File: src/rtl/stack_frame_ctrl_pkg.sv
// rtl/stack_frame_ctrl_pkg.sv - shared state encoding and width helpers for the frame stack
package stack_frame_ctrl_pkg;

  typedef enum logic [1:0] {
    IDLE    = 2'd0,
    PUSH    = 2'd1,
    POP     = 2'd2,
    CONFIRM = 2'd3
  } state_t;

  function automatic int sel_width(input int frame_words);
    return ($clog2(frame_words) < 1) ? 1 : $clog2(frame_words);
  endfunction

  function automatic int lvl_width(input int depth);
    return $clog2(depth + 1);
  endfunction

  function automatic int addr_width(input int depth);
    return ($clog2(depth) < 1) ? 1 : $clog2(depth);
  endfunction

endpackage

File: src/rtl/stack_frame_ctrl_if.sv
// rtl/stack_frame_ctrl_if.sv - request/response bundle between a frame client and the stack controller
interface stack_frame_ctrl_if #(
  parameter int WIDTH       = 8,
  parameter int FRAME_WORDS = 3,
  parameter int DEPTH       = 48
);
  import stack_frame_ctrl_pkg::*;

  localparam int SELW = sel_width(FRAME_WORDS);
  localparam int LVLW = lvl_width(DEPTH);

  logic                   push_req;
  logic                   pop_req;
  logic [WIDTH-1:0]       push_data;
  logic [SELW-1:0]        src_sel;
  logic [WIDTH-1:0]       pop_data;
  logic [FRAME_WORDS-1:0] field_en;
  logic                   ready;
  logic                   done;
  logic [LVLW-1:0]        level;
  logic                   err_ovf;
  logic                   err_unf;

  modport master (
    output push_req, pop_req, push_data,
    input  src_sel, pop_data, field_en, ready, done, level, err_ovf, err_unf
  );

  modport slave (
    input  push_req, pop_req, push_data,
    output src_sel, pop_data, field_en, ready, done, level, err_ovf, err_unf
  );

endinterface

File: src/rtl/stack_frame_ctrl_ram.sv
// rtl/stack_frame_ctrl_ram.sv - word array for the frame stack, synchronous write and asynchronous read
module stack_ram #(
  parameter int WIDTH = 8,
  parameter int DEPTH = 48,
  parameter int AW    = 6
) (
  input  logic             clk,
  input  logic             we,
  input  logic [AW-1:0]    waddr,
  input  logic [WIDTH-1:0] wdata,
  input  logic [AW-1:0]    raddr,
  output logic [WIDTH-1:0] rdata
);

  logic [WIDTH-1:0] mem [DEPTH];

  always_ff @(posedge clk) begin
    if (we) mem[waddr] <= wdata;
  end

  assign rdata = mem[raddr];

endmodule

File: src/rtl/stack_frame_ctrl.sv
// rtl/stack_frame_ctrl.sv - moves whole frames on and off a word stack, one word per cycle
module stack_frame_ctrl
  import stack_frame_ctrl_pkg::*;
#(
  parameter int WIDTH       = 8,
  parameter int FRAME_WORDS = 3,
  parameter int DEPTH       = 48
) (
  input  logic              clk,
  input  logic              rst,
  stack_frame_ctrl_if.slave bus
);

  localparam int SELW = sel_width(FRAME_WORDS);
  localparam int LVLW = lvl_width(DEPTH);
  localparam int AW   = addr_width(DEPTH);

  localparam logic [LVLW-1:0] FW_L   = LVLW'(FRAME_WORDS);
  localparam logic [LVLW-1:0] ROOM_L = LVLW'(DEPTH - FRAME_WORDS);
  localparam logic [SELW-1:0] K_LAST = SELW'(FRAME_WORDS - 1);

  state_t                 state, state_next;
  logic [SELW-1:0]        k, k_next;
  logic [LVLW-1:0]        level, level_next;
  logic                   err_ovf, err_ovf_next;
  logic                   err_unf, err_unf_next;

  logic                   we;
  logic [AW-1:0]          raddr;
  logic [WIDTH-1:0]       rdata;
  logic [SELW-1:0]        src_sel;
  logic [WIDTH-1:0]       pop_data;
  logic [FRAME_WORDS-1:0] field_en;
  logic                   ready;
  logic                   done;

  // Top of stack sits at level-1; only read while POP guarantees level>=1.
  assign raddr = AW'(level - LVLW'(1));

  stack_ram #(
    .WIDTH(WIDTH),
    .DEPTH(DEPTH),
    .AW   (AW)
  ) u_ram (
    .clk  (clk),
    .we   (we),
    .waddr(AW'(level)),
    .wdata(bus.push_data),
    .raddr(raddr),
    .rdata(rdata)
  );

  always_ff @(posedge clk or posedge rst) begin
    if (rst) begin
      state   <= IDLE;
      k       <= '0;
      level   <= '0;
      err_ovf <= 1'b0;
      err_unf <= 1'b0;
    end else begin
      state   <= state_next;
      k       <= k_next;
      level   <= level_next;
      err_ovf <= err_ovf_next;
      err_unf <= err_unf_next;
    end
  end

  always_comb begin
    state_next   = state;
    k_next       = k;
    level_next   = level;
    err_ovf_next = err_ovf;
    err_unf_next = err_unf;
    we           = 1'b0;
    src_sel      = '0;
    pop_data     = '0;
    field_en     = '0;
    ready        = 1'b0;
    done         = 1'b0;

    case (state)
      IDLE: begin
        ready = 1'b1;
        // Pop wins when both requests arrive together.
        if (bus.pop_req) begin
          if (level >= FW_L) begin
            state_next = POP;
            k_next     = K_LAST;
          end else begin
            state_next   = CONFIRM;
            err_unf_next = 1'b1;
          end
        end else if (bus.push_req) begin
          if (level <= ROOM_L) begin
            state_next = PUSH;
            k_next     = '0;
          end else begin
            state_next   = CONFIRM;
            err_ovf_next = 1'b1;
          end
        end
      end

      PUSH: begin
        src_sel    = k;
        we         = 1'b1;
        level_next = level + LVLW'(1);
        if (k == K_LAST) begin
          state_next = CONFIRM;
          k_next     = '0;
        end else begin
          k_next = k + SELW'(1);
        end
      end

      POP: begin
        pop_data   = rdata;
        field_en   = FRAME_WORDS'(1) << k;
        level_next = level - LVLW'(1);
        if (k == '0) begin
          state_next = CONFIRM;
        end else begin
          k_next = k - SELW'(1);
        end
      end

      CONFIRM: begin
        done       = 1'b1;
        state_next = IDLE;
      end

      default: state_next = IDLE;
    endcase
  end

  assign bus.src_sel  = src_sel;
  assign bus.pop_data = pop_data;
  assign bus.field_en = field_en;
  assign bus.ready    = ready;
  assign bus.done     = done;
  assign bus.level    = level;
  assign bus.err_ovf  = err_ovf;
  assign bus.err_unf  = err_unf;

endmodule

File: src/flat_wrapper.sv
// flat-port wrapper written by rule: the top's interface ports become plain ports
module stack_frame_ctrl_flat import stack_frame_ctrl_pkg::*;
#(
  parameter int WIDTH       = 8,
  parameter int FRAME_WORDS = 3,
  parameter int DEPTH       = 48
)
  (clk, rst, bus_push_req, bus_pop_req, bus_push_data, bus_src_sel, bus_pop_data, bus_field_en, bus_ready, bus_done, bus_level, bus_err_ovf, bus_err_unf);
  stack_frame_ctrl_if #(.WIDTH(WIDTH), .FRAME_WORDS(FRAME_WORDS), .DEPTH(DEPTH)) bus_i ();
  input  logic clk;
  input  logic rst;
  input wire logic [$bits(bus_i.push_req)-1:0] bus_push_req;
  input wire logic [$bits(bus_i.pop_req)-1:0] bus_pop_req;
  input wire logic [$bits(bus_i.push_data)-1:0] bus_push_data;
  output wire logic [$bits(bus_i.src_sel)-1:0] bus_src_sel;
  output wire logic [$bits(bus_i.pop_data)-1:0] bus_pop_data;
  output wire logic [$bits(bus_i.field_en)-1:0] bus_field_en;
  output wire logic [$bits(bus_i.ready)-1:0] bus_ready;
  output wire logic [$bits(bus_i.done)-1:0] bus_done;
  output wire logic [$bits(bus_i.level)-1:0] bus_level;
  output wire logic [$bits(bus_i.err_ovf)-1:0] bus_err_ovf;
  output wire logic [$bits(bus_i.err_unf)-1:0] bus_err_unf;
  assign bus_i.push_req = bus_push_req;
  assign bus_i.pop_req = bus_pop_req;
  assign bus_i.push_data = bus_push_data;
  assign bus_src_sel = bus_i.src_sel;
  assign bus_pop_data = bus_i.pop_data;
  assign bus_field_en = bus_i.field_en;
  assign bus_ready = bus_i.ready;
  assign bus_done = bus_i.done;
  assign bus_level = bus_i.level;
  assign bus_err_ovf = bus_i.err_ovf;
  assign bus_err_unf = bus_i.err_unf;
  stack_frame_ctrl #(.WIDTH(WIDTH), .FRAME_WORDS(FRAME_WORDS), .DEPTH(DEPTH)) u_core (.clk(clk), .rst(rst), .bus(bus_i));
endmodule
File: config.mk
export PLATFORM = ihp-sg13g2
export DESIGN_NAME = stack_frame_ctrl_flat
export DESIGN_NICKNAME = d
export VERILOG_FILES = /design/src/rtl/stack_frame_ctrl_pkg.sv /design/src/rtl/stack_frame_ctrl_if.sv /design/src/rtl/stack_frame_ctrl_ram.sv /design/src/rtl/stack_frame_ctrl.sv /design/src/flat_wrapper.sv
export SDC_FILE = /design/constraint.sdc
export NUM_CORES = 1
export LEC_CHECK = 0
export CORE_AREA = 25 25 258 261
export DETAILED_ROUTE_END_ITERATION = 10
export DIE_AREA = 0 0 283 286
export DONT_BUFFER_PORTS = 1
export GPL_TIMING_DRIVEN = 1
export PLACE_DENSITY = 0.81
export SLEW_MARGIN = 20
export SYNTH_ARGS = -nofsm -noshare
export SYNTH_HDL_FRONTEND = slang
export SYNTH_SLANG_ARGS = --single-unit
export TNS_END_PERCENT = 30
File: constraint.sdc
create_clock -name clk -period 2.7 [get_ports clk]
set_input_delay 0 -clock clk [delete_from_list [all_inputs] [get_ports clk]]
set_output_delay 0 -clock clk [all_outputs]
set_load 0.02 [all_outputs]
File: ihp-sg13g2_excerpts/config.mk
# Some lines of ihp-sg13g2/config.mk
# The design's config.mk overrides what is set with ?=.
export DONT_USE_CELLS += \
sg13g2_lgcp_1 \
sg13g2_sighold \
sg13g2_slgcp_1 \
sg13g2_dfrbp_2
export IO_PLACER_V ?= Metal2
export IO_PLACER_H ?= Metal3
export CORE_MARGIN ?= 17.5
export PLACE_DENSITY ?= 0.65
export MIN_ROUTING_LAYER    ?= Metal2
export MAX_ROUTING_LAYER    ?= Metal5
File: ihp-sg13g2_excerpts/tech.lef
# Some lines of ihp-sg13g2/lef/sg13g2_tech.lef
LAYER Metal2
  TYPE ROUTING ;
  DIRECTION VERTICAL ;
  PITCH 0.48 ;
  WIDTH 0.20 ;
END Metal2
LAYER Metal3
  TYPE ROUTING ;
  DIRECTION HORIZONTAL ;
  PITCH 0.42 ;
  WIDTH 0.20 ;
END Metal3
LAYER Metal4
  TYPE ROUTING ;
  DIRECTION VERTICAL ;
  PITCH 0.48 ;
  WIDTH 0.20 ;
END Metal4
LAYER Metal5
  TYPE ROUTING ;
  DIRECTION HORIZONTAL ;
  PITCH 0.42 ;
  WIDTH 0.20 ;
END Metal5
# Some lines of ihp-sg13g2/lef/sg13g2_stdcell.lef
SITE CoreSite
  CLASS CORE ;
  SIZE 0.48 BY 3.78 ;
END CoreSite
File: ihp-sg13g2_excerpts/setRC.tcl
# Some lines of ihp-sg13g2/setRC.tcl
# kohm/um and pF/um, for estimates until the routed wires are extracted.
set_layer_rc -layer Metal2 -resistance 2.53519E-03 -capacitance 1.69121E-04
set_layer_rc -layer Metal3 -resistance 1.54329E-03 -capacitance 1.82832E-04
set_layer_rc -layer Metal4 -resistance 6.31424E-04 -capacitance 1.66454E-04
set_layer_rc -layer Metal5 -resistance 6.84051E-04 -capacitance 8.57431E-05
set_wire_rc -signal -resistance 2.07259E-03 -capacitance 1.73072E-04
set_wire_rc -clock -resistance 2.48603E-03 -capacitance 1.44812E-04
File: ihp-sg13g2_excerpts/cells.lib
/* Parts of the Liberty data used for synthesis and timing (excerpt, values as in the source).
   Cells: for some kinds of gate, the type with the most total area after synthesis of run 1. Some
   cells of the worst setup path after layout of run 1 are included. Some of that path's arcs have
   their delay table, with only the index points near the path's slews and loads. Of an arc's
   conditions, only those that set its delay on the path are kept. The other tables are samples, cut
   to their first index points. Everything else is left out. */
/* ihp-sg13g2/lib/sg13g2_stdcell_typ_1p20V_25C.lib */
library (sg13g2_stdcell_typ_1p20V_25C) {
  delay_model : table_lookup;
  capacitive_load_unit (1,pf);
  leakage_power_unit : "1pW";
  time_unit : "1ns";
  voltage_unit : "1V";
  input_threshold_pct_fall : 50;
  input_threshold_pct_rise : 50;
  nom_temperature : 25;
  nom_voltage : 1.2;
  output_threshold_pct_fall : 50;
  output_threshold_pct_rise : 50;
  slew_lower_threshold_pct_fall : 20;
  slew_lower_threshold_pct_rise : 20;
  slew_upper_threshold_pct_fall : 80;
  slew_upper_threshold_pct_rise : 80;
  operating_conditions (sg13g2_stdcell_typ_1p20V_25C) {
    process : 1;
    temperature : 25;
    voltage : 1.2;
  }
  power_lut_template (POWER_7x7ds1) {
    variable_1 : input_transition_time;
    variable_2 : total_output_net_capacitance;
  }
  lu_table_template (TIMING_DELAY_7x7ds1) {
    variable_1 : input_net_transition;
    variable_2 : total_output_net_capacitance;
  }
  power_lut_template (passive_POWER_7x1ds1) {
    variable_1 : input_transition_time;
  }
  cell (sg13g2_a21oi_1) {
    area : 9.072;
    pin (Y) {
      direction : "output";
      function : "!((A1*A2)+B1)";
      timing () {
        related_pin : "B1";
        timing_sense : negative_unate;
        timing_type : combinational;
        when : "(A1 * !A2)";
        cell_rise (TIMING_DELAY_7x7ds1) {
          index_1 ("0.0966, 0.174, 0.3294");
          index_2 ("0.001, 0.0234, 0.039");
          values ( \
            "0.0714742, 0.213119, 0.303945", \
            "0.0880628, 0.246723, 0.338496", \
            "0.110441, 0.306734, 0.407092" \
          );
        }
      }
    }
    pin (A1) {
      direction : "input";
      capacitance : 0.00301392;
    }
    pin (A2) {
      direction : "input";
      capacitance : 0.00304949;
    }
    pin (B1) {
      direction : "input";
      capacitance : 0.00287829;
    }
  }
  cell (sg13g2_buf_1) {
    area : 7.2576;
    cell_leakage_power : 110.317;
    pin (X) {
      direction : "output";
      function : "A";
    }
    pin (A) {
      direction : "input";
      capacitance : 0.00226339;
    }
  }
  cell (sg13g2_dfrbpq_1) {
    area : 48.9888;
    cell_leakage_power : 510.516;
    pin (Q) {
      direction : "output";
      function : "IQ";
      timing () {
        related_pin : "CLK";
        timing_sense : non_unate;
        timing_type : rising_edge;
        cell_rise (TIMING_DELAY_7x7ds1) {
          index_1 ("0.0186, 0.0966, 0.174");
          index_2 ("0.001, 0.0234");
          values ( \
            "0.156312, 0.221556", \
            "0.193883, 0.259702", \
            "0.219552, 0.28525" \
          );
        }
      }
    }
    pin (CLK) {
      direction : "input";
      capacitance : 0.00276968;
      internal_power () {
        rise_power (passive_POWER_7x1ds1) {
          index_1 ("0.0186, 0.0966");
          values ( \
            "0.0110468, 0.0106605" \
          );
        }
      }
    }
    pin (D) {
      direction : "input";
      capacitance : 0.00141962;
    }
    pin (RESET_B) {
      direction : "input";
      capacitance : 0.00508666;
    }
    ff (IQ,IQN) {
      clear : "RESET_B'";
      clocked_on : "CLK";
      next_state : "D";
    }
  }
  cell (sg13g2_mux2_1) {
    area : 18.144;
    cell_leakage_power : 246.339;
    pin (X) {
      direction : "output";
      function : "(!S*A0)+(S*A1)";
      timing () {
        related_pin : "S";
        timing_sense : positive_unate;
        timing_type : combinational;
        when : "(!A0 * A1)";
        cell_rise (TIMING_DELAY_7x7ds1) {
          index_1 ("0.0966, 0.174, 0.3294, 0.6408");
          index_2 ("0.001, 0.0234, 0.039");
          values ( \
            "0.113414, 0.183284, 0.227079", \
            "0.136715, 0.207691, 0.251577", \
            "0.171314, 0.244714, 0.288712", \
            "0.219989, 0.299167, 0.343024" \
          );
        }
      }
      internal_power () {
        related_pin : "S";
        rise_power (POWER_7x7ds1) {
          index_1 ("0.0186, 0.0966, 0.174");
          index_2 ("0.001, 0.0234");
          values ( \
            "0.00907677, 0.00945737", \
            "0.00898543, 0.00934673", \
            "0.00895423, 0.00924473" \
          );
        }
      }
    }
    pin (A0) {
      direction : "input";
      capacitance : 0.00278055;
    }
    pin (A1) {
      direction : "input";
      capacitance : 0.00288461;
    }
    pin (S) {
      direction : "input";
      capacitance : 0.00505031;
    }
  }
  cell (sg13g2_nor2b_1) {
    area : 9.072;
    pin (Y) {
      direction : "output";
      function : "!(A+!B_N)";
      timing () {
        related_pin : "A";
        timing_sense : negative_unate;
        timing_type : combinational;
        cell_fall (TIMING_DELAY_7x7ds1) {
          index_1 ("0.0186, 0.0966");
          index_2 ("0.001, 0.0234");
          values ( \
            "0.0218649, 0.0737125", \
            "0.0430792, 0.119788" \
          );
        }
      }
    }
    pin (A) {
      direction : "input";
      capacitance : 0.00292348;
    }
    pin (B_N) {
      direction : "input";
      capacitance : 0.00226593;
    }
  }
}
* Word level (Yosys, flattened, before mapping)
Memory sizes are Yosys's and may differ from the RTL's.
Index checks and enable logic that the tools add are counted.
** Operators by class
- Add/subtract/negate cells :: 4
- Multipliers :: 0
- Divide/modulo/power cells :: 0
- $lt $le $gt $ge :: 2
- Equality and inequality tests :: 10
- Shift-type cells :: 1
- Muxes and demuxes :: 23
- Bitwise logic cells :: 3
- Reductions and logical operators :: 8
** Operator list (number)
- two-way mux 2 bit :: 12
- one-hot mux 6 bit (2 select lines) :: 1
- two-way mux 8 bit :: 1
- one-hot mux 2 bit (4 select lines) :: 1
- adder 6 x 1 -> 6 bit, second input constant :: 1
- equality test 2 bit, second input constant :: 3
- >= comparator 6 x 2 -> 1 bit, second input constant :: 1
- less-or-equal comparator 6 bit, second input constant :: 1
- two-way mux 1 bit :: 6
- != test 3 x 2 -> 1 bit, second input constant :: 2
- one-hot mux 2 bit (3 select lines) :: 1
- AND reduction 3 bit :: 2
- subtractor 6 x 1 -> 6 bit, second input constant :: 1
- AND reduction 5 bit :: 1
- logical NOT 2 bit :: 2
- != test 2 x 1 -> 1 bit, second input constant :: 2
- AND reduction 4 bit :: 1
- two-way mux 3 bit :: 1
- != test 3 bit, second input constant :: 1
- inverter 1 bit :: 3
- nonzero test 3 bit :: 1
- << shifter 1 x 2 -> 3 bit, first input constant :: 1
- adder 2 x 1 -> 2 bit, second input constant :: 1
- equality test 2 x 1 -> 1 bit, second input constant :: 1
- 3 further kinds :: 3
** Word-level totals
- Bits in registers :: 12
- Latch bits :: 0
- Memory bits (writable) :: 384
- Bits in read-only memories :: 0
- Bits of input ports :: 12
- Word-level logic and storage cells :: 57
- Memories :: 1
** Memories
- u_core.u_ram.mem :: depth 48, bits a word 8, read ports 1, clocked after Yosys merged registers in 0, write ports 1, RTL line stack_frame_ctrl_ram.sv:15 : logic [WIDTH-1:0] mem [DEPTH];

* Longest topological paths before layout
Gate-level depths: netlist of run 1.
- Depth in word-level cells :: 5
- Gate-level depth with buffers :: 11

* By module
Synthesis of run 1 repeated with hierarchy kept, for this count alone.
** Unflattened totals
- Cell total of the unflattened synthesis :: 1285
- Area, all modules :: 34507.6 um^2
** Modules (own cells, without submodules)
- stack_ram :: times used 1, cells an instance 1182, area an instance 32907.4 um^2, seq. area each 18811.7 um^2
- stack_frame_ctrl :: times used 1, cells an instance 103, area an instance 1600.2 um^2, seq. area each 587.9 um^2

* Worst setup path before layout of run 1
No wires, ideal clock.
- Path kind :: register to output
- Start :: reg u_core.level[1], in the netlist u_core.bus.level[1]
- End :: out bus_pop_data[3]
- Data arrival time :: 1.463 ns
- Data required time :: 2.700 ns
- Setup slack :: 1.237 ns
- Stages on the path, launching flop included :: 9
- Cell sequence :: dfrbpq_1 buf_8 buf_4 buf_4 buf_2 mux4_1 a21oi_1 a21o_1 a221oi_1
** Between the ends
- Cells in the longest elaborated chain, start to end :: 3
** Ends and longest elaborated chain
- start, declared :: RTL line stack_frame_ctrl.sv:24 : logic [LVLW-1:0] level, level_next;
- start signal, assigned :: RTL line stack_frame_ctrl.sv:63 : level <= level_next;
- subtractor 6 x 1 -> 6 bit :: RTL line stack_frame_ctrl.sv:38 : assign raddr = AW'(level - LVLW'(1));
- memory read (48 x 8 bit)
- two-way mux 8 bit :: RTL line stack_frame_ctrl.sv:82 : case (state)
- end, declared :: RTL line flat_wrapper.sv:16 : output wire logic [$bits(bus_i.pop_data)-1:0] bus_pop_data;
Every way passes these cells.

* Worst setup path in the final report of run 1
- Start :: reg u_core.level[1], in the netlist u_core.bus.level[1]
- End :: out bus_pop_data[5]
The elaborated chain is that of the path after synthesis.

* Use of the excerpt's cells after synthesis of run 1
** Instances and area
- dfrbpq_1 :: number 396, area of all instances 19399.6 um^2
- mux2_1 :: number 426, area of all instances 7729.3 um^2
- buf_1 :: number 98, area of all instances 711.2 um^2
- a21oi_1 :: number 31, area of all instances 281.2 um^2
- nor2b_1 :: number 10, area of all instances 90.7 um^2
- other types (30) :: number 506, area of all instances 6492.5 um^2
- all cells :: number 1467, area of all instances 34704.6 um^2

* Slew, load and delay along the final worst setup path of run 1
Extracted parasitics: loads include the wires, and delays are computed at the effective capacitance, not at the whole load.
** Start of the path
- Path kind :: register to output
- Launch clock arrival :: 0.3357 ns
** Arcs
- dfrbpq_1 :: arc CLK->Q, transitions rise->rise, input wire delay 0.0000 ns, slew at the input 0.0273 ns, fanout 6, load capacitance 0.0233 pF, arc delay 0.2255 ns, output arrival 0.5612 ns
- buf_1 :: arc A->X, transitions rise->rise, input wire delay 0.0001 ns, slew at the input 0.1007 ns, fanout 8, load capacitance 0.0476 pF, arc delay 0.2176 ns, output arrival 0.7789 ns
- buf_1 :: arc A->X, transitions rise->rise, input wire delay 0.0007 ns, slew at the input 0.1987 ns, fanout 4, load capacitance 0.0269 pF, arc delay 0.1852 ns, output arrival 0.9648 ns
- buf_1 :: arc A->X, transitions rise->rise, input wire delay 0.0007 ns, slew at the input 0.1164 ns, fanout 7, load capacitance 0.0617 pF, arc delay 0.2608 ns, output arrival 1.2262 ns
- buf_1 :: arc A->X, transitions rise->rise, input wire delay 0.0002 ns, slew at the input 0.2554 ns, fanout 7, load capacitance 0.0562 pF, arc delay 0.2782 ns, output arrival 1.5047 ns
- mux2_1 :: arc S->X, transitions rise->rise, input wire delay 0.0008 ns, slew at the input 0.2337 ns, fanout 1, load capacitance 0.0073 pF, arc delay 0.1703 ns, output arrival 1.6758 ns
- a221oi_1 :: arc B1->Y, transitions rise->fall, input wire delay 0.0001 ns, slew at the input 0.0476 ns, fanout 1, load capacitance 0.0054 pF, arc delay 0.0767 ns, output arrival 1.7526 ns
- a21oi_1 :: arc B1->Y, transitions fall->rise, input wire delay 0.0000 ns, slew at the input 0.0971 ns, fanout 1, load capacitance 0.0042 pF, arc delay 0.0920 ns, output arrival 1.8447 ns
- nor2b_1 :: arc A->Y, transitions rise->fall, input wire delay 0.0000 ns, slew at the input 0.0725 ns, fanout 1, load capacitance 0.0041 pF, arc delay 0.0462 ns, output arrival 1.8909 ns
- a21o_1 :: arc B1->X, transitions fall->fall, input wire delay 0.0000 ns, slew at the input 0.0299 ns, fanout 1, load capacitance 0.0114 pF, arc delay 0.1249 ns, output arrival 2.0159 ns
- a221oi_1 :: arc A2->Y, transitions fall->rise, input wire delay 0.0002 ns, slew at the input 0.0512 ns, fanout 1, load capacitance 0.0146 pF, arc delay 0.2531 ns, output arrival 2.2691 ns
- buf_1 :: arc A->X, transitions rise->rise, input wire delay 0.0004 ns, slew at the input 0.2437 ns, fanout 1, load capacitance 0.0233 pF, arc delay 0.1846 ns, output arrival 2.4542 ns
** At the end point
- Data arrival time :: 2.4546 ns
- Data required time :: 2.7000 ns
- Setup slack :: 0.2454 ns

==> summary.txt, run 1 <==
Pwr
  • Comb pwr share: 27.0%
  • NetSw: 5.42 mW
  • Pwr per Cell Area: 546 nW/µm²
  • Tot Pwr: about 22 mW
  • Max VDD drop: roughly 13 mV
  • Seq pwr share: 50.4%
  • Internal: about 17 mW
  • Clock power share: about 23%
  • Leakage Power: 1180 nW
  • Sw Share: ~25%

STA
  • Hold Vio Cnt, Final: 0
  • Slew margin rel.: roughly three quarters
  • Max Freq: 0.407 GHz
  • Slew @ Worst Pin: 0.623 ns
  • WHS: around 0.035 ns
  • Pins over their fanout limit: 0
  • Tcrit/Tclk final: 90.9%
  • Final min period: 2.45 ns
  • RSZ-0062 raised after global routing: no
  • Clk_skew: 0.0150 ns
  • Setup violators final: 0
  • Fin Setup TNS: 0 ns
  • Final slew viol count: 0

Logic synthesis
  • Synth cell types: 35
  • Largest cells by area after synthesis: dfrbpq_1 (56%), mux2_1 (22%), mux4_1 (6.5%)
  • Main synth FF type: dfrbpq_1
  • Top-count cell post-synth: mux2_1
  • Area fraction of the dominant cell type after synthesis: 55.9%
  • Mean Syn Cell Area: about 24 µm²
  • Synth Register Bits: 396
  • Top cells by count, synth: mux2_1 (426), dfrbpq_1 (396), buf_1 (98), buf_2 (66), nor2_1 (66)
  • Sequential area share after synthesis: a little under three fifths
  • Post-synth top area cell: dfrbpq_1
  • Cell count after synthesis: 1467
  • Synth warn: 1
  • Netlist Area Pre-Place: between 30000 and 40000 µm²

Setup path
  • Crit Path Max Fanout: 8
  • Crit path kind: flip-flop to output port
  • CP Launch Type: flip-flop
  • Crit path required time: 2.70 ns
  • R2R setup slack: between 0.3 and 0.4 ns
  • Crit. End Element: output port
  • Critical path data arrival time: 2.45 ns

Routing
  • TritonRoute pass-1 iters: 7
  • Starting DRT DRC Count: 1026
  • WL/cell: 36.8 µm
  • Vias per std cell: 6.48
  • Post-Route WL: 71500 µm
  • DRC Markers: 0
  • Antenna Nets Post-Route: 0
  • Via count: 12.6k

Die
  • Chip width: 283 µm
  • FP Rows: 62
  • Die Area: slightly above 80000 µm²
  • Starting Density: 63.7%
  • Die height: 286 µm
  • Core footprint: 54400 µm²
  • Tapcells: 0
  • Io pins: 35

Finish
  • Non-Filler Instances: 1943
  • Share of layout cells above drive strength 1: 4.07%
  • # nets final: 1950
  • Fill count: just over 2k
  • Area grow syn2layout: 16.3%
  • # diodes: 0

GRT
  • Largest net degree at the start of global routing: 49
  • Total track usage: 10.6%
  • Initial antenna violation count: 0
  • First-pass GRT wire length: 98700 µm
  • Vias in the first global route: 12.8k
  • Residual overflow from global routing: 0

Place
  • Routability-driven placement congestion ratio: 0.513
  • DP Wirelength: 46400 µm
  • Post-Place Cells: 1799
  • Buffers on Ports: 0

Run
  • Max_cap viols: 0

Clocking
  • Clock Sinks: 396
  • CTS-repair resized insts: 0
  • CTS tree: done
  • Clock latency on the worst-skew pair: 0.34 ns
  • Clk slew on worst S/H paths: about 0.03 ns
  • Clk buf depth: 3
  • H-tree Lvls: 3
  • Clock Tree Root: buf_8
  • Total clock buffers created by CTS: 59

Status
  • Status: finished clean

Min path
  • Hold WC Path Type: primary input to flip-flop
-- state kept, by name, summed over array words and instances (netlist names) --
| signal | cells |
|---|---|
| u_core.state | 2 |
| u_core.k | 2 |
| u_core.bus.err_ovf | 1 |
| u_core.u_ram.mem | 384 |
| u_core.bus.err_unf | 1 |
| u_core.bus.level | 6 |
-- cells by family after synthesis --
kind of cell | count (synthesis) | synth area share, %
AO/OA/AOI/OAI | 137 | 4.23
XOR/XNOR | 12 | 0.502
buffers and inverters | 195 | 4.64
flip-flops | 396 | 55.9
multiplexers | 485 | 28.7
other | 1 | 0.0209
AND/OR/NAND/NOR | 241 | 5.96
-- cells in the final DEF, fill, tap and decap left out, types with 10 or more instances in the layout --
| cell type | instances |
|---|---|
| a21o_1 | 15 |
| a21oi_1 | 31 |
| a221oi_1 | 19 |
| a22oi_1 | 32 |
| and2_1 | 15 |
| buf_1 | 183 |
| buf_16 | 56 |
| buf_8 | 10 |
| dfrbpq_1 | 396 |
| dlygate4sd3_1 | 12 |
| inv_1 | 21 |
| mux2_1 | 426 |
| mux4_1 | 59 |
| nand2_1 | 50 |
| nand2b_1 | 21 |
| nand3_1 | 24 |
| nor2_1 | 66 |
| nor2b_1 | 10 |
| nor3_1 | 14 |
| o21ai_1 | 38 |
| or2_1 | 17 |
| tiehi | 384 |
-- cell type report --
| cell class | count | area [µm²] | share of cell area, % |
|---|---|---|---|
| Sequential cell | 396 | 19400 | 48.1 |
| Clock buffer | 65 | 2750 | 6.82 |
| Clock inverter | 1 | 10.9 | 0.0270 |
| Multi-Input combinational cell | 875 | 13700 | 33.9 |
| Inverter | 21 | 114 | 0.283 |
| Tie cell | 384 | 2790 | 6.91 |
| Timing Repair Buffer | 201 | 1590 | 3.95 |
-- worst max-delay path: stages (launching register included) --
cell	delay, ns
dfrbpq_1	0.23
buf_1	0.22
buf_1	0.19
buf_1	0.26
buf_1	0.28
mux2_1	0.17
a221oi_1	0.08
a21oi_1	0.09
nor2b_1	0.05
a21o_1	0.12
a221oi_1	0.25
buf_1	0.18
-- timing repair --
item	in CTS	in global routing
hold endpoints to repair	395	0
setup buffers	0	0
hold buffers	12	0
-- power by group through the flow --
stage	clock network [mW]	registers, mW	logic [mW]
detailed placement	0	11.2	5.69
CTS	4.95	11.1	5.83
floorplan	0	10.9	4.48
finish	4.97	11.1	5.96
global route	5.16	11.2	6.32
global placement	0	11.1	5.63
-- final timing paths --
| check | from | end | depth (start not counted) |
|---|---|---|---|
| setup reg to reg | u_core.bus.level[0] | u_core.u_ram.mem[15][6] | 7 |
| hold / removal | bus_push_req | u_core.k[0] | 4 |
| setup / recovery | u_core.bus.level[1] | bus_pop_data[5] | 11 |
| max in group asynchronous | rst | u_core.bus.level[1] | 3 |
| hold reg to reg | u_core.u_ram.mem[25][5] | u_core.u_ram.mem[25][5] | 1 |
| min in group asynchronous | rst | u_core.k[1] | 2 |
-- metrics by stage --
step	util, %	area [µm²]	setup slack (ns)
floorplan	-	37500	1.24
global placement	67.8	36900	0.535
detailed placement	67.8	36900	0.469
CTS	73.2	39900	0.235
global route	74.1	40300	0.0586
finish	74.1	40300	0.245
-- per-layer routing --
| metal | part of all wire, % | routed length [µm] | vias up | track usage, % |
|---|---|---|---|---|
| Metal3 | 44 | 31100 | 495 | 16.7 |
| Metal4 | 5.9 | 4250 | 16 | 0.559 |
| Metal5 | 0.13 | 91 | - | 0 |
| Metal1 | - | - | 6169 | - |
| Metal2 | 50 | 36000 | 5909 | 26.2 |
(Power assumes the default switching activity.)
==> run 2, diff against run 1 <==
--- a/config.mk
+++ b/config.mk
@@ -5,12 +5,13 @@
 export SDC_FILE = /design/constraint.sdc
 export NUM_CORES = 1
 export LEC_CHECK = 0
-export CORE_AREA = 25 25 258 261
+export ABC_AREA = 1
+export CORE_AREA = 25 25 260 263
 export DETAILED_ROUTE_END_ITERATION = 10
-export DIE_AREA = 0 0 283 286
+export DIE_AREA = 0 0 285 288
 export DONT_BUFFER_PORTS = 1
 export GPL_TIMING_DRIVEN = 1
-export PLACE_DENSITY = 0.81
+export PLACE_DENSITY = 0.82
 export SLEW_MARGIN = 20
 export SYNTH_ARGS = -nofsm -noshare
 export SYNTH_HDL_FRONTEND = slang
==> summary.txt, run 2 <==
STA
  • Hold Vio Cnt, Final: 0
  • Max Freq: around 0.40 GHz
  • RSZ-0062 raised after global routing: no
  • Pins over their fanout limit: 0
  • Final slew viol count: 0
  • Final min period: 2.50 ns
  • Final Worst Setup Slack: 0.201 ns
  • WHS: 0.0146 ns
  • Setup violators final: 0
  • Tcrit/Tclk final: 92.6%
  • Fin Setup TNS: 0 ns
  • Slew margin rel.: 76.3%
  • Clk_skew: a little under 0.01 ns
  • Slew @ Worst Pin: 0.595 ns

Clocking
  • CTS tree: done
  • Total clock buffers created by CTS: between 50 and 60
  • Clk slew on worst S/H paths: 0.03 ns
  • CTS-repair resized insts: 0
  • Clock Sinks: approximately 400
  • Clk buf depth: 3
  • Clock Tree Root: buf_8
  • H-tree Lvls: 3
  • Clock latency on the worst-skew pair: 0.34 ns
  • Hold buffer count at CTS: 9
  • # Post-CTS Setup Buffers: 0

Die
  • Die height: 288 µm
  • Chip width: around 290 µm
  • Starting Density: between 60% and 70%
  • Tapcells: 0
  • FP Rows: 62
  • Die Area: 82100 µm²
  • Io pins: 35
  • Core footprint: 54900 µm²

Setup path
  • Worst path depth: 12
  • Slowest stage cell, crit path: dfrbpq_1
  • CP peak stage delay: 0.29 ns
  • Critical R2R Capture: u_core.u_ram.mem[15][6]
  • Crit path to: bus_pop_data[4]
  • Worst R2R Path Depth: 7
  • Critical path data arrival time: around 2.5 ns
  • Crit path kind: flip-flop to output port
  • Buf/Inv on CP: 5
  • CP Launch Point: u_core.bus.level[1]
  • Crit-path leading delay family: buffers and inverters
  • Crit path required time: 2.70 ns
  • Crit. End Element: output port
  • CP Launch Type: flip-flop
  • Worst path most repeated cell: nand3_1
  • CP cell instances: buf_2, nor2_2, nand2_2, xnor2_1, inv_4, buf_1, buf_1, nand3_1, nand3_1, nand3_1, nand2_1, buf_4
  • Worst r2r src: u_core.bus.level[1]
  • R2R setup slack: approximately 0.58 ns
  • Crit Path Max Fanout: 8

Logic synthesis
  • Top cells by count, synth: nand2_1 (814), o21ai_1 (440), dfrbpq_1 (396), nand3_1 (97), buf_4 (85)
  • Netlist Area Pre-Place: 35400 µm²
  • Sequential area share after synthesis: between 50% and 60%
  • Largest cells by area after synthesis: dfrbpq_1 (55%), nand2_1 (17%), o21ai_1 (11%)
  • Area fraction of the dominant cell type after synthesis: 54.8%
  • Synth Register Bits: approximately 400
  • Mean Syn Cell Area: 15.6 µm²
  • Cell count after synthesis: 2278
  • Main synth FF type: dfrbpq_1
  • Synth warn: 1
  • Post-synth top area cell: dfrbpq_1
  • Top-count cell post-synth: nand2_1
  • Synth cell types: 29

Status
  • Status: finished clean

Routing
  • TritonRoute pass-1 iters: 5
  • Via count: 17.2k
  • Starting DRT DRC Count: 1399
  • Antenna Nets Post-Route: 0
  • DRC Markers: 0
  • Vias per std cell: 6.18
  • WL/cell: between 20 and 30 µm
  • Post-Route WL: ~77000 µm

Place
  • Routability-driven placement congestion ratio: 0.554
  • DP Worst Slack: 0.609 ns
  • DP Wirelength: between 50000 and 60000 µm
  • Buffers on Ports: 0

Run
  • Max_cap viols: 0

Pwr
  • Leakage Power: 1190 nW
  • Max VDD drop: 16.6 mV
  • Pwr per Cell Area: between 500 and 600 nW/µm²

Finish
  • Most common cell after layout, fill and taps aside: nand2_1
  • Most frequent cells in the layout: nand2_1 (814), o21ai_1 (440), dfrbpq_1 (396)
  • Share of layout cells above drive strength 1: 4.28%
  • Area grow syn2layout: 14.5%
  • Largest reg by FF count: u_core.u_ram.mem
  • Fill count: 2366
  • Final Util: 73.9%
  • Largest register FFs: 384
  • # nets final: 2788
  • Top flop regs: u_core.u_ram.mem: 384 flops, u_core.bus.level: 6 flops
  • # diodes: 0

GRT
  • First-pass GRT wire length: 117000 µm
  • Initial antenna violation count: 0
  • Vias in the first global route: around 17k
  • Residual overflow from global routing: 0
  • Largest net degree at the start of global routing: 9
  • Total track usage: 12.0%

Min path
  • Hold WC Path Type: primary input to flip-flop
  • Hold_sp: bus_push_data[5]
## run 2: cell types whose count changed in the layout (fill, tap and decap cells not counted), moves of 54 or more
cell | before | now
o21ai_1 | 38 | 440
mux2_1 | 426 | 0
nand3_1 | 24 | 97
buf_1 | 183 | 237
mux4_1 | 59 | 0
nand2_1 | 50 | 814
## run 2: layer usage
metal   routed length, µm  share of wire, %  up-vias  GRT usage [%]
Metal3              32600                43      850           18.5
Metal5                411              0.54        -          0.147
Metal4               6570               8.6       31           1.35
Metal1                  -                 -     8336              -
Metal2              37000                48     7982           29.1
## run 2: cell type report
type	instances	area (µm²)	area share [%]
Inverter	78	477	1.18
Timing Repair Buffer	268	2140	5.28
Tie cell	384	2790	6.87
Sequential cell	396	19400	47.8
Clock inverter	1	10.9	0.0268
Multi-Input combinational cell	1589	13000	32.1
Clock buffer	65	2750	6.78
## run 2: worst min-delay path by stage
stage | end | cells after the start
after floorplan | u_core.bus.err_ovf | 2
after global placement | u_core.bus.err_ovf | 2
after detailed placement | u_core.bus.err_ovf | 2
after CTS | u_core.u_ram.mem[20][5] | 2
after global routing | u_core.u_ram.mem[20][5] | 2
final | u_core.u_ram.mem[20][5] | 2
## run 2: logic make-up (layout without fill, tap and decap cells)
logic type             count (synthesis)  in the layout  synth area share, %
AO/OA/AOI/OAI                        522            522                 13.7
XOR/XNOR                               6              6                0.246
flip-flops                           396            396                 54.8
AND/OR/NAND/NOR                     1061           1061                 22.8
buffers and inverters                292            412                 8.52
other                                  1            384               0.0205
## run 2: worst register-to-register path, delay by kind of cell, from the launching register on
family / cells / stage delay (ns)
AND/OR/NAND/NOR: 3 / 0.94
buffers and inverters: 3 / 0.61
flip-flops: 1 / 0.33
AO/OA/AOI/OAI: 1 / 0.11
## run 2: through the flow
| stage | area [µm²] | cells | power [mW] |
|---|---|---|---|
| 3_3_place_gp | 37700 | 2706 | 17.8 |
| 2_1_floorplan | 38200 | 2661 | 16.1 |
| 5_1_grt | 40600 | 2781 | 24.3 |
| 3_5_place_dp | 37700 | 2706 | 18.0 |
| 6_report | 40600 | 2781 | 23.2 |
| 4_1_cts | 40600 | 2781 | 23.1 |
## run 2: power by group
part	switching, mW	internal, mW
registers	0.938	10.7
logic	4.44	2.21
clock network	1.72	3.24
==> run 3, diff against run 2 <==
--- a/config.mk
+++ b/config.mk
@@ -6,12 +6,12 @@
 export NUM_CORES = 1
 export LEC_CHECK = 0
 export ABC_AREA = 1
-export CORE_AREA = 25 25 260 263
+export CORE_AREA = 25 25 324 327
 export DETAILED_ROUTE_END_ITERATION = 10
-export DIE_AREA = 0 0 285 288
+export DIE_AREA = 0 0 349 352
 export DONT_BUFFER_PORTS = 1
 export GPL_TIMING_DRIVEN = 1
-export PLACE_DENSITY = 0.82
+export PLACE_DENSITY = 0.53
 export SLEW_MARGIN = 20
 export SYNTH_ARGS = -nofsm -noshare
 export SYNTH_HDL_FRONTEND = slang
==> summary.txt, run 3 (synthesis gave the netlist of run 2 again) <==
Finish
  • # nets final: 2794
  • Largest register FFs: 384
  • Most common cell after layout, fill and taps aside: nand2_1
  • Area grow syn2layout: 15.3%
  • Fill count: 5386
  • Largest reg by FF count: u_core.u_ram.mem
  • # diodes: 0
  • Final non-filler cell area: 40900 µm²
  • Share of layout cells above drive strength 1: 4.56%
  • Most frequent cells in the layout: nand2_1 (813), o21ai_1 (440), dfrbpq_1 (396)
  • Multi-input gate area: between 10000 and 15000 µm²
  • Storage cell area: 19400 µm²
  • Top flop regs: u_core.u_ram.mem: 384 flops, u_core.bus.level: 6 flops
  • Final Util: 45.8%

Die
  • Chip width: 349 µm
  • Starting Density: approximately two fifths
  • Core footprint: 89200 µm²
  • FP Rows: 79
  • Io pins: 35
  • Tapcells: 0
  • Die Area: ~120000 µm²
  • Die height: 352 µm

STA
  • Final min period: 2.39 ns
  • Clk_skew: 0.00871 ns
  • Max Freq: 0.418 GHz
  • RSZ-0062 raised after global routing: no
  • Pins over their fanout limit: 0
  • Tcrit/Tclk final: between 80% and 90%
  • Hold Vio Cnt, Final: 0
  • Slew margin rel.: 74.5%
  • Fin Setup TNS: 0 ns
  • Setup violators final: 0
  • Final slew viol count: 0
  • Slew @ Worst Pin: 0.639 ns

Clocking
  • Clock Tree Root: buf_16
  • CTS tree: done
  • H-tree Lvls: 3
  • Total clock buffers created by CTS: 59
  • Clock latency on the worst-skew pair: 0.29 ns
  • Clk slew on worst S/H paths: 0.03 ns
  • Clk buf depth: 3
  • Clock Sinks: about 400

GRT
  • First-pass GRT wire length: 119000 µm
  • Residual overflow from global routing: 0
  • Initial antenna violation count: 0
  • Vias in the first global route: 16.4k
  • Total track usage: approximately 8.5%
  • Largest net degree at the start of global routing: 9

Min path
  • Worst hold path depth: 2
  • WHS Endpoint: u_core.u_ram.mem[46][3]
  • Hold_sp: bus_push_data[3]
  • Hold WC Path Type: primary input to flip-flop

Setup path
  • Critical path data arrival time: 2.39 ns
  • Crit path required time: 2.70 ns
  • Crit path kind: flip-flop to output port
  • CP peak stage delay: 0.26 ns
  • Critical R2R Capture: u_core.u_ram.mem[39][7]
  • Worst r2r src: u_core.bus.level[1]
  • Crit Path Max Fanout: 8
  • CP Launch Type: flip-flop
  • CP cell instances: buf_1, inv_4, nand2_2, nand2_2, nand2_2, inv_8, buf_4, buf_1, buf_1, a21oi_1, a21oi_1, nand2_1, nand3_1, nand2_1, buf_4
  • R2R setup slack: 0.65 ns
  • Crit. End Element: output port
  • Worst R2R Path Depth: 10
  • Slowest stage cell, crit path: dfrbpq_1

Routing
  • Starting DRT DRC Count: 858
  • Post-Route WL: 80200 µm
  • WL/cell: 28.8 µm
  • Vias per std cell: 5.77
  • WL Metal2: 37800 µm
  • Via count: 16.1k
  • Metal4 WL: 2070 µm
  • Metal3 wire len: between 40000 and 50000 µm
  • TritonRoute pass-1 iters: 5
  • DRC Markers: 0
  • Antenna Nets Post-Route: 0

Place
  • Buffers on Ports: 0
  • Routability-driven placement congestion ratio: about 0.50
  • DP Wirelength: 61400 µm
  • Area after DPL: 37800 µm²

Pwr
  • Leakage Power: 3250 nW
  • Max VDD drop: roughly 15 mV
  • Pwr per Cell Area: 579 nW/µm²

Run
  • Max_cap viols: 0

Status
  • Status: finished clean
## run 3: cell types whose count changed in the layout (fill, tap and decap cells not counted), sizes merged
cell	previous run	this run
buf	324	330
## run 3: critical path: cells and delay by family, from the launching register on
family / cells / cell delay [ns]
flops: 1 / 0.26
buf+inv: 7 / 0.95
simple gates: 6 / 0.67
compound gates: 2 / 0.21
## run 3: stage by stage
stage	std cells	power, mW	setup slack (ns)	hold WS [ns]
finish	2787	23.7	0.307	0.0390
global placement	2712	18.2	0.518	0.116
global route	2787	24.9	0.0186	0.0150
detailed placement	2712	18.3	0.449	0.117
floorplan	2661	16.1	1.54	0.107
CTS	2787	23.7	0.0725	0.00800
## run 3: layout make-up
class	count	area share (%)
flip-flops and latches	396	47.5
multi-input cells	1589	31.8
clock buffers	65	7.21
tie cells	384	6.82
repair buffers	274	5.46
inverters	78	1.17
clock inverters	1	0.0266
## run 3: worst max-delay path by stage
stage                                    from              end  slack [ns]  cells past startpoint
final                     u_core.bus.level[0]  bus_pop_data[0]        0.31                     15
after global routing      u_core.bus.level[0]  bus_pop_data[2]        0.02                     15
after CTS                 u_core.bus.level[1]  bus_pop_data[2]        0.07                     15
after detailed placement  u_core.bus.level[1]  bus_pop_data[2]        0.45                     15
after global placement    u_core.bus.level[0]  bus_pop_data[2]        0.52                     15
after floorplan           u_core.bus.level[1]  bus_pop_data[2]        1.54                     14
## run 3: routing by layer
| metal | GRT usage, % | vias to the layer above | share of wire, % |
|---|---|---|---|
| Metal4 | 0.191 | 6 | 2.6 |
| Metal2 | 18.6 | 7433 | 47 |
| Metal3 | 15.4 | 305 | 50 |
| Metal5 | 0 | - | 0.061 |
| Metal1 | - | 8344 | - |
## run 3: where the power goes
group / switching [mW] / total, mW / internal, mW
Clock: 1.82 / 5.32 / 3.50
Sequential: 0.886 / 11.6 / 10.7
Combinational: 4.47 / 6.78 / 2.31
## run 3: timing repair
action	CTS	global route
gates resized for setup	0	3
setup buffers	0	0
endpoints found under the setup margin	0	2
hold buffers	9	0
hold endpoints to repair	30	0
